==> config.mk <==
export PLATFORM = asap7
export DESIGN_NAME = exe_mem_reg
export DESIGN_NICKNAME = d
export VERILOG_FILES = /design/src/rtl/mips31_pkg.sv /design/src/rtl/alu31.sv /design/src/rtl/exe_mem_reg.sv
export SDC_FILE = /design/constraint.sdc
export NUM_CORES = 1
export LEC_CHECK = 0
export ABC_AREA = 1
export BUFFER_PORTS_ARGS = -buffer_cell BUFx4_ASAP7_75t_R
export CORE_ASPECT_RATIO = 0.9
export CORE_MARGIN = 1
export CORE_UTILIZATION = 45
export CORNER = BC
export DETAILED_ROUTE_END_ITERATION = 8
export PLACE_DENSITY = 0.68
export REMOVE_ABC_BUFFERS = 1
export SYNTH_ARGS = -nofsm -noshare
export SYNTH_HDL_FRONTEND = slang
export SYNTH_SLANG_ARGS = --single-unit
==> constraint.sdc <==
# times in ps, capacitances in fF
create_clock -name clk -period 590 [get_ports clk]
set_input_delay 147.5 -clock clk [delete_from_list [all_inputs] [get_ports clk]]
set_output_delay 147.5 -clock clk [all_outputs]
set_load 1 [all_outputs]
==> src/rtl/mips31_pkg.sv <==
// mips31_pkg: ALU operation codes and GPR write-data select encodings.
// The ID/EXE and EXE/MEM pipeline registers both use these constants.
package mips31_pkg;

    // ALU operation codes (v2.0 encoding)
    localparam logic [3:0] ALU_NOP  = 4'b0000;
    localparam logic [3:0] ALU_MOVN = 4'b0001;
    localparam logic [3:0] ALU_ADD  = 4'b0010;
    localparam logic [3:0] ALU_ADDU = 4'b0011;
    localparam logic [3:0] ALU_SUB  = 4'b0100;
    localparam logic [3:0] ALU_SUBU = 4'b0101;
    localparam logic [3:0] ALU_AND  = 4'b0110;
    localparam logic [3:0] ALU_OR   = 4'b0111;
    localparam logic [3:0] ALU_XOR  = 4'b1000;
    localparam logic [3:0] ALU_NOR  = 4'b1001;
    localparam logic [3:0] ALU_SLT  = 4'b1010;
    localparam logic [3:0] ALU_SLTU = 4'b1011;
    localparam logic [3:0] ALU_SRL  = 4'b1100;
    localparam logic [3:0] ALU_SRA  = 4'b1101;
    localparam logic [3:0] ALU_SLL  = 4'b1110;
    localparam logic [3:0] ALU_LUI  = 4'b1111;

    // GPR write-data source select
    localparam logic [1:0] WSEL_ALU = 2'b00;
    localparam logic [1:0] WSEL_MEM = 2'b01;
    localparam logic [1:0] WSEL_PC8 = 2'b10;

    // True for the trapping add/sub ops whose signed overflow matters
    function automatic logic is_trap_arith(input logic [3:0] code);
        return (code == ALU_ADD) || (code == ALU_SUB);
    endfunction

endpackage

==> src/rtl/alu31.sv <==
// alu31: purely combinational ALU for the EXE stage.
// Shift ops take the value from opr2 and the amount from opr1[4:0].
module alu31
    import mips31_pkg::*;
(
    input  logic [31:0] opr1,
    input  logic [31:0] opr2,
    input  logic [3:0]  control,
    output logic [31:0] result,
    output logic        overflow,
    output logic        zero_opr2
);

    logic [31:0] sum;
    logic [31:0] diff;
    logic [4:0]  shamt;

    assign sum       = opr1 + opr2;
    assign diff      = opr1 - opr2;
    assign shamt     = opr1[4:0];
    assign zero_opr2 = (opr2 == 32'h0);

    // Result select per operation code
    always_comb begin
        result = 32'h0;
        case (control)
            ALU_MOVN: result = opr1;
            ALU_ADD,
            ALU_ADDU: result = sum;
            ALU_SUB,
            ALU_SUBU: result = diff;
            ALU_AND:  result = opr1 & opr2;
            ALU_OR:   result = opr1 | opr2;
            ALU_XOR:  result = opr1 ^ opr2;
            ALU_NOR:  result = ~(opr1 | opr2);
            ALU_SLT:  result = {31'h0, ($signed(opr1) < $signed(opr2))};
            ALU_SLTU: result = {31'h0, (opr1 < opr2)};
            ALU_SRL:  result = opr2 >> shamt;
            ALU_SRA:  result = $unsigned($signed(opr2) >>> shamt);
            ALU_SLL:  result = opr2 << shamt;
            ALU_LUI:  result = {opr2[15:0], 16'h0};
            default:  result = 32'h0;
        endcase
    end

    // Signed overflow: only the trapping add/sub report it
    always_comb begin
        overflow = 1'b0;
        case (control)
            ALU_ADD: overflow = (opr1[31] == opr2[31]) && (sum[31] != opr1[31]);
            ALU_SUB: overflow = (opr1[31] != opr2[31]) && (diff[31] != opr1[31]);
            default: overflow = 1'b0;
        endcase
    end

endmodule

==> src/rtl/exe_mem_reg.sv <==
// exe_mem_reg: EXE stage ALU plus the EXE/MEM pipeline register.
// Optional feature macro: OVF_TRAP_EN (add/sub overflow suppresses the
// GPR write and records the first faulting PC in ovf_flag/ovf_epc).
//
// Advance control: flush has priority over ena. flush=1 loads a bubble
// (all mem_* zero); otherwise ena=1 captures the EXE stage and ena=0
// holds every mem_* output. Reset is synchronous and overrides both.
module exe_mem_reg
    import mips31_pkg::*;
(
    input  logic        clk,
    input  logic        reset,
    input  logic        ena,
    input  logic        flush,
    input  logic [31:0] exe_alu_opr1_in,
    input  logic [31:0] exe_alu_opr2_in,
    input  logic [3:0]  exe_alu_control_in,
    input  logic        exe_GPR_we_in,
    input  logic [4:0]  exe_GPR_waddr_in,
    input  logic [1:0]  exe_GPR_wdata_select_in,
    input  logic [31:0] exe_GPR_rt_in,
    input  logic [31:0] exe_pc_in,
    input  logic [31:0] exe_instr_in,
    output logic [31:0] exe_fwd_result,
    output logic        exe_fwd_we,
    output logic [31:0] mem_alu_result_out,
    output logic [31:0] mem_GPR_rt_out,
    output logic [31:0] mem_pc_out,
    output logic [31:0] mem_instr_out,
    output logic        mem_GPR_we,
    output logic [4:0]  mem_GPR_waddr,
    output logic [1:0]  mem_GPR_wdata_select,
    output logic        ovf_flag,
    output logic [31:0] ovf_epc
);

    logic [31:0] alu_result;
    logic        alu_overflow;
    logic        alu_zero_opr2;
    logic        ovf_kill;
    logic        eff_we;

    alu31 u_alu (
        .opr1      (exe_alu_opr1_in),
        .opr2      (exe_alu_opr2_in),
        .control   (exe_alu_control_in),
        .result    (alu_result),
        .overflow  (alu_overflow),
        .zero_opr2 (alu_zero_opr2)
    );

`ifdef OVF_TRAP_EN
    assign ovf_kill = alu_overflow;
`else
    // Without trapping, add/sub behave exactly like addu/subu
    assign ovf_kill = 1'b0;
`endif

    // Effective write enable: squash NOP, movn with zero condition, and trapped overflow
    always_comb begin
        eff_we = exe_GPR_we_in;
        if (exe_alu_control_in == ALU_NOP)
            eff_we = 1'b0;
        if ((exe_alu_control_in == ALU_MOVN) && alu_zero_opr2)
            eff_we = 1'b0;
        if (ovf_kill)
            eff_we = 1'b0;
    end

    assign exe_fwd_result = alu_result;
    assign exe_fwd_we     = eff_we;

    // EXE/MEM register: reset, then flush (bubble), then ena (capture), else hold
    always_ff @(posedge clk) begin
        if (!reset || flush) begin
            mem_alu_result_out   <= 32'h0;
            mem_GPR_rt_out       <= 32'h0;
            mem_pc_out           <= 32'h0;
            mem_instr_out        <= 32'h0;
            mem_GPR_we           <= 1'b0;
            mem_GPR_waddr        <= 5'h0;
            mem_GPR_wdata_select <= 2'h0;
        end else if (ena) begin
            mem_alu_result_out   <= alu_result;
            mem_GPR_rt_out       <= exe_GPR_rt_in;
            mem_pc_out           <= exe_pc_in;
            mem_instr_out        <= exe_instr_in;
            mem_GPR_we           <= eff_we;
            mem_GPR_waddr        <= exe_GPR_waddr_in;
            mem_GPR_wdata_select <= exe_GPR_wdata_select_in;
        end
    end

`ifdef OVF_TRAP_EN
    logic        ovf_flag_q;
    logic [31:0] ovf_epc_q;

    // Sticky overflow record: first faulting PC is kept until reset
    always_ff @(posedge clk) begin
        if (!reset) begin
            ovf_flag_q <= 1'b0;
            ovf_epc_q  <= 32'h0;
        end else if (ena && !flush && exe_GPR_we_in && alu_overflow && !ovf_flag_q) begin
            ovf_flag_q <= 1'b1;
            ovf_epc_q  <= exe_pc_in;
        end
    end

    assign ovf_flag = ovf_flag_q;
    assign ovf_epc  = ovf_epc_q;
`else
    assign ovf_flag = 1'b0;
    assign ovf_epc  = 32'h0;
`endif

endmodule

[Word level (Yosys, flattened, before mapping)]
Cells that the tools add are included.
Word-level totals
  bits in registers: 136
  bits of input ports: 176
  logic and storage cells: 43
Operators by class
  add/sub/neg operators: 2
  order comparisons: 2
  eq/ne operators: 15
  shifts and indexed selects: 3
  mux-type cells: 3
  bitwise logic cells: 4
  reduce and logical (&&, ||, !) cells: 7
Operators with widths (number)
  case mux 32 bit (13 select lines): 1
  less-than comparator 32 bit: 2
  adder 32 bit: 1
  AND 32 bit: 1
  equality test 4 bit (second input constant): 8
  zero test 32 bit: 1
  inverter 32 bit: 1
  OR 32 bit: 1
  left shift 32 x 5 -> 32 bit: 1
  right shift 32 x 5 -> 32 bit: 1
  >>> shifter 32 x 5 -> 32 bit: 1
  subtractor 32 bit: 1
  XOR 32 bit: 1
  equality test 4 x 3 -> 1 bit (second input constant): 4
  equality test 4 x 2 -> 1 bit (second input constant): 2
  equality test 4 x 1 -> 1 bit (second input constant): 1
  zero test 4 bit: 1
  OR reduction 2 bit: 2
  two-way mux 1 bit: 2
  logical AND 1 bit: 1
  zero test 1 bit: 1
  logical OR 1 bit: 1

[Depth between registers and ports, before layout]
Gate-level depths: netlist (run 1).
  depth after elaboration: 3
  gate-level depth with buffers: 15
  depth with buffers taken out: 14

[Hierarchy]
Synthesis (run 1) repeated with hierarchy kept, for this count alone.
Unflattened totals
  cells, all modules: 2739
  area total of the unflattened synthesis: 285.739 µm²
By module, submodules not included
  alu31: instances 1, cells an instance 2108, area each 205.345 µm², seq. area each 0.000 µm²
  exe_mem_reg: instances 1, cells an instance 631, area each 80.394 µm², seq. area each 39.658 µm²

[Worst setup path after synthesis (run 1)]
Ideal clock, no wire load.
  path type: input-to-output
  start: input port exe_alu_opr1_in[1]
  end: output port exe_fwd_result[24]
  arrival time: 388.1 ps
  data required time: 442.5 ps
  setup slack: 54.4 ps
  cell stages on the path: 15
  buffers on the path: 3
  cell sequence: BUFx3 > INVx2 > BUFx2 > BUFx2 > FAx1 > NAND2x1 > AOI21x1 > NAND2x1 > NAND2x2 > NAND2x2 > NAND2x2 > AND2x4 > OAI21x1 > NOR2x2 > INVx2
Between the ends
  word-level cells in the longest chain between the ends: 2
RTL lines
  start: declaration: RTL line exe_mem_reg.sv:15  | input logic [31:0] exe_alu_opr1_in,
  subtractor 32 bit (tied with other cells): RTL line alu31.sv:19  | assign diff = opr1 - opr2;
  case mux 32 bit (13 select lines) (*): RTL line alu31.sv:26  | case (control)
  end: declaration: RTL line exe_mem_reg.sv:24  | output logic [31:0] exe_fwd_result,
Mark *: on every way between the ends. The rest lies on a longest branch, timed or not.

[Worst setup path in the final report (run 1)]
  start: input port exe_alu_opr1_in[1]
  end: output port exe_fwd_result[7]
The elaborated chain is that of the path after synthesis.

==> run metrics, run 1 <==
Worst R2R Setup Slack=504 ps; First-pass DRT Iterations=4; Vias/cell=7.88; Die Y=26.0 µm; most common cell after layout, fill and taps aside=INVx1; CP max FO=31; grt total ovfl=0; CTS sink count=136; final max-slew violation count=0; wire per inst=2.88 µm; post-synthesis sequential area ratio=13.8%; postcts setup bufs=0; H-tree depth=4; Max-Cap Viols=0; Post-Route Utilization=52.0%; GPL Wtd Cong=0.702; maximum VDD drop=4.56 mV; gr usage total=14.9%; Max clock buf depth=2; IO Port Bufs=344; CP Launch Type=input port; Pleak=0.215 µW; worst-margin pin slew=199 ps; Yosys cell types=44; Max-slew headroom=37.8%; post-route clock skew=0 ps; Ys Warns=1; Seq pwr share=22.5%; drt total wl=9460 µm; DR vias=25800; clock slew seen by the registers of the worst setup and hold paths=11 ps; Pint=989 µW; IO Count=378; vias in the first global route=22400; switching share of power=40.0%; status=finished clean; PostCTS Resize Cnt=0; # hold bufs at CTS=0; Post-DP Area=320 µm²; die area=745 µm²; total power=1650 µW; first-pass GRT wire length=13600 µm; Tmin final=563 ps; Final HPWL DP=7940 µm; register area=39.7 µm²; Final Hold Vio Count=0; area occupied by multi-input gates=214 µm²; drt drc=0; Place WS=31.9 ps; Setup TNS Final=0 ps; synthesized area=288 µm²; Yosys top cell by area=DFFHQNx1; NetSw=659 µW; ant diodes=0; Worst Hold Class=register to register; Area contributors post-synth=DFFHQNx1 14%, OAI21x1 13%, AOI21x1 11%; row count=88; top-area cell type share of the netlist area=13.8%; Req. time, crit path=443 ps; clock network power share=32.5%; final worst-path cycle share=95.5%; Crit Path Class=input port to primary output; power density over the cells=5010 nW/µm²; Layout Nets=3224; DRT antenna net count=0; Yosys reg bits=136; kind of end point of the critical path=primary output; Root Buffer=BUFx8; initial detailed-routing violation count=381; Starting Density=45.5%; achievable frequency=1.77 GHz; largest net degree at the start of global routing=66; Mean Syn Cell Area=0.103 µm²; Combinational Power Share=44.9%; Mapped Cells=2793; core area=633 µm²; RSZ-0062 raised after global routing=no; Layout Area Growth over Synthesis=14.3%; Worst-Skew Late Latency=68 ps; CTS tree=built; final worst slack=26.5 ps; Die X=28.7 µm; Setup Viol. Count Final=0; Fillers=3482; share of post-route cells with drive strength above 1=31.1%; most frequent cells in the layout=396 x INVx1, 354 x NAND2x1, 350 x NOR2x1; fin area=329 µm²; number of CTS-inserted buffers=17; arrival time worst endpoint=416 ps
## logic make-up after synthesis
kind of cell	share of synthesized area, %
flip-flops	13.8
buffers and inverters	12.0
AND/OR/NAND/NOR	30.8
AO/OA/AOI/OAI	39.9
XOR/XNOR	3.01
other	0.0152
adder cells (fa/ha/maj)	0.415
## metal layers
metal | wire, µm | global-route usage, % | part of all wire (%)
M7 | 0 | 0 | 0
M6 | 5 | 0 | 0.053
M5 | 320 | 3.09 | 3.4
M4 | 1550 | 7.10 | 16
M3 | 4260 | 28.2 | 45
M2 | 3320 | 34.1 | 35
## through the flow
stage | instances | hold WS [ps]
after detailed placement | 3248 | 45.4
after global routing | 3280 | 47.3
after CTS | 3280 | 45.9
after floorplan | 2628 | 44.3
final | 3280 | 45.7
after global placement | 3248 | 45.3
## final timing paths
path,cells past startpoint,to,from
max,13,exe_fwd_result[7],exe_alu_opr1_in[1]
min,2,mem_alu_result_out[3]$_SDFFE_PP0P_,mem_alu_result_out[3]$_SDFFE_PP0P_
max reg2reg,3,mem_pc_out[18]$_SDFFE_PP0P_,mem_pc_out[18]$_SDFFE_PP0P_
min reg2reg,2,mem_alu_result_out[3]$_SDFFE_PP0P_,mem_alu_result_out[3]$_SDFFE_PP0P_
## cell type report
| cell class | instances | share of cell area, % |
|---|---|---|
| sequential | 136 | 12.1 |
| multi-input combinational | 2046 | 64.9 |
| timing repair buffer | 399 | 12.4 |
| inverter | 413 | 5.60 |
| tie | 33 | 0.439 |
| tap | 221 | 1.96 |
| clock inverter | 12 | 0.758 |
| clock buffer | 20 | 1.91 |
## power groups by stage
| stage | clock network, µW | registers, µW | logic [µW] |
|---|---|---|---|
| 2_1_floorplan | 0 | 381 | 522 |
| 4_1_cts | 548 | 372 | 735 |
| 5_1_grt | 556 | 372 | 765 |
| 6_report | 536 | 372 | 741 |
| 3_3_place_gp | 0 | 382 | 729 |
| 3_5_place_dp | 0 | 382 | 733 |
## cells in the mapped netlist (all sizes together)
library cell  instances
AND5                  4
OR2                   9
AOI221                2
NAND3                24
OAI22                17
NAND2               377
NOR2                366
BUF                 197
OA22                  5
FA                    2
AOI22                18
AO22                  3
AOI211                4
XOR2                 36
AO32                  7
OR4                   6
OA21                274
OA211                 1
AOI21               276
AO21                109
AO221                 2
XNOR2                18
AND4                 13
AND3                 23
OR3                   3
MAJ                   6
OAI21               314
AND2                114
TIELO                 1
NOR3                 13
DFFHQN              136
INV                 413
## registers in the layout (all words and copies together) (netlist names)
signal,count
mem_GPR_wdata_select,2
mem_GPR_we,1
mem_instr_out,32
mem_GPR_waddr,5
mem_alu_result_out,32
mem_pc_out,32
mem_GPR_rt_out,32
## worst max-delay path, cell delays in order
cell	delay (ps)
BUFx4	28
INVx2	23
BUFx6f	22
NAND2x1	34
NAND3x1	14
AOI21x1	18
NOR2x1	17
NOR2x1	16
AOI21x1	10
NAND2x1	15
NOR2x1	14
INVx1	8
BUFx4	18
(Power assumes the default switching activity.)
==> run 2: changes to the inputs <==
--- a/config.mk
+++ b/config.mk
@@ -9,10 +9,11 @@
 export BUFFER_PORTS_ARGS = -buffer_cell BUFx4_ASAP7_75t_R
 export CORE_ASPECT_RATIO = 0.9
 export CORE_MARGIN = 1
-export CORE_UTILIZATION = 45
+export CORE_UTILIZATION = 55
 export CORNER = BC
+export CTS_CLUSTER_DIAMETER = 15
 export DETAILED_ROUTE_END_ITERATION = 8
-export PLACE_DENSITY = 0.68
+export PLACE_DENSITY = 0.79
 export REMOVE_ABC_BUFFERS = 1
 export SYNTH_ARGS = -nofsm -noshare
 export SYNTH_HDL_FRONTEND = slang
==> run 2 against run 1 <==
Sequential cell count unchanged. Worst hold slack worse by 0.19 ps. Via count up 0.38%. Clock skew unchanged. Routed wire length down 4.2%. Combinational power about the same. First-iteration DRC count up 43%. Cell count down 1.9%. Non-clock buffer count down 1. Fmax down 2.6%. Utilization up 11 points. Largest cell class unchanged. Highest routed layer unchanged.
==> run metrics, run 2 (synthesis results as in run 1) <==
GR Layer Usage M3=32.4%; drt drc=0; IO Count=378; final max-slew violation count=0; crit path from=exe_alu_opr1_in[0]; Layout Nets=3223; total power=1610 µW; row count=80; Final Hold Vio Count=0; most frequent cells in the layout=396 x INVx1, 354 x NAND2x1, 350 x NOR2x1; gr usage total=17.1%; grt total ovfl=0; clock slew seen by the registers of the worst setup and hold paths=12 ps; most common cell after layout, fill and taps aside=INVx1; Setup Viol. Count Final=0; RR Endpoint=mem_pc_out[16]$_SDFFE_PP0P_; share of post-route cells with drive strength above 1=31.0%; postcts setup bufs=0; Layout Area Growth over Synthesis=13.4%; Fillers=2877; Die Y=23.7 µm; vias in the first global route=22300; RSZ-0062 raised after global routing=no; kind of end point of the critical path=primary output; status=finished clean; PostCTS Resize Cnt=0; achievable frequency=1.73 GHz; Critical Path End=exe_fwd_result[14]; GRT busiest layer=M2; worst hold slack=45.5 ps; Reg2Reg Depth=3; IO Port Bufs=344; final worst-path cycle share=98.1%; Max-Cap Viols=0; CP max FO=16; First-pass DRT Iterations=4; drt total wl=9050 µm; maximum VDD drop=2.59 mV; post-route clock skew=0 ps; largest net degree at the start of global routing=97; Vias/cell=8.06; GPL Wtd Cong=0.689; CTS tree=built; M2 global-route usage=39.2%; Worst R2R Setup Slack=504 ps; CP Launch Type=input port; core area=520 µm²; Max stage delay cell, worst path=FAx1; M4 Use GR=8.42%; DRT antenna net count=0; power density over the cells=4930 nW/µm²; Worst-Skew Late Latency=66 ps; RR Startpoint=mem_pc_out[16]$_SDFFE_PP0P_; initial detailed-routing violation count=546; # hold bufs at CTS=0; Max-slew headroom=43.8%; Req. time, crit path=443 ps; CTS sink count=136; Critical Path Max Stage Delay=44 ps; worst-margin pin slew=180 ps; Worst Hold Class=register to register; die area=619 µm²; Crit Path Class=input port to primary output; Root Buffer=BUFx8; number of CTS-inserted buffers=17; Max clock buf depth=2; Die X=26.1 µm; first-pass GRT wire length=13000 µm; Final HPWL DP=7600 µm; Starting Density=55.3%; DR vias=25900; H-tree depth=4; Cell Chain, Critical Path=BUFx4, BUFx3, NOR2x1, FAx1, NAND3x1, AOI21x1, OR2x2, OR2x2, AOI21x1, NOR3x1, INVx1, BUFx4; arrival time worst endpoint=431 ps; Tmin final=579 ps; wire per inst=2.81 µm; ant diodes=0; Pleak=0.214 µW
[run 2: changes by cell type in the layout (fill, tap and decap cells not counted)]
cell / delta
INVx3: +1
BUFx12: +1
CKINVDCx8: +1
INVx6: +1
BUFx6f: -2
BUFx24: -2
BUFx3: +1
INVx5: -1
CKINVDCx6p67: -1
[run 2: stage by stage]
step           std cells  util, %  worst slack (ps)  setup TNS (ps)  cell area, µm²
3_5_place_dp        3186     61.2              19.0               0             318
5_1_grt             3218     62.7              5.46               0             326
3_3_place_gp        3186     61.2              23.9               0             318
4_1_cts             3218     62.7              18.4               0             326
2_1_floorplan       2628        -             -9.31           -16.8             273
6_report            3218     62.7              11.4               0             326
[run 2: how the worst min path moves through the flow]
stage	startpoint	endpoint	slack, ps	cells after the start
detailed placement	mem_alu_result_out[1]$_SDFFE_PP0P_	mem_alu_result_out[1]$_SDFFE_PP0P_	45	2
finish	mem_alu_result_out[1]$_SDFFE_PP0P_	mem_alu_result_out[1]$_SDFFE_PP0P_	46	2
CTS	mem_alu_result_out[1]$_SDFFE_PP0P_	mem_alu_result_out[1]$_SDFFE_PP0P_	46	2
floorplan	mem_alu_result_out[0]$_SDFFE_PP0P_	mem_alu_result_out[0]$_SDFFE_PP0P_	44	2
global placement	mem_alu_result_out[10]$_SDFFE_PP0P_	mem_alu_result_out[10]$_SDFFE_PP0P_	45	2
global route	mem_alu_result_out[12]$_SDFFE_PP0P_	mem_alu_result_out[12]$_SDFFE_PP0P_	47	2
[run 2: critical path: cells and delay by family]
kind | cells | cell delay, ps
AO/OA/AOI/OAI | 2 | 34
buffers and inverters | 4 | 74
AND/OR/NAND/NOR | 5 | 124
adder cells (fa/ha/maj) | 1 | 44
[run 2: report_power, final]
group	internal, µW	total (µW)	leakage (µW)	switching, µW
Combinational	289	738	0.184	450
Sequential	366	372	0.0222	5.31
Clock	300	500	0.00698	200
Total	955	1610	0.214	655
[run 2: metal layers]
| layer | wire length, µm | part of all wire (%) |
|---|---|---|
| M2 | 2950 | 33 |
| M3 | 4060 | 45 |
| M4 | 1710 | 19 |
| M5 | 325 | 3.6 |
| M6 | 8 | 0.088 |
| M7 | 0 | 0 |
[run 2: final cells by class]
cell class / instances / area, µm² / area share (%)
Tie cell: 33 / 1.44 / 0.442
Clock inverter: 13 / 2.55 / 0.782
Tap cell: 160 / 4.67 / 1.43
Sequential cell: 136 / 39.7 / 12.1
Timing Repair Buffer: 398 / 40.5 / 12.4
Multi-Input combinational cell: 2046 / 214 / 65.4
Clock buffer: 19 / 5.66 / 1.73
Inverter: 413 / 18.4 / 5.65
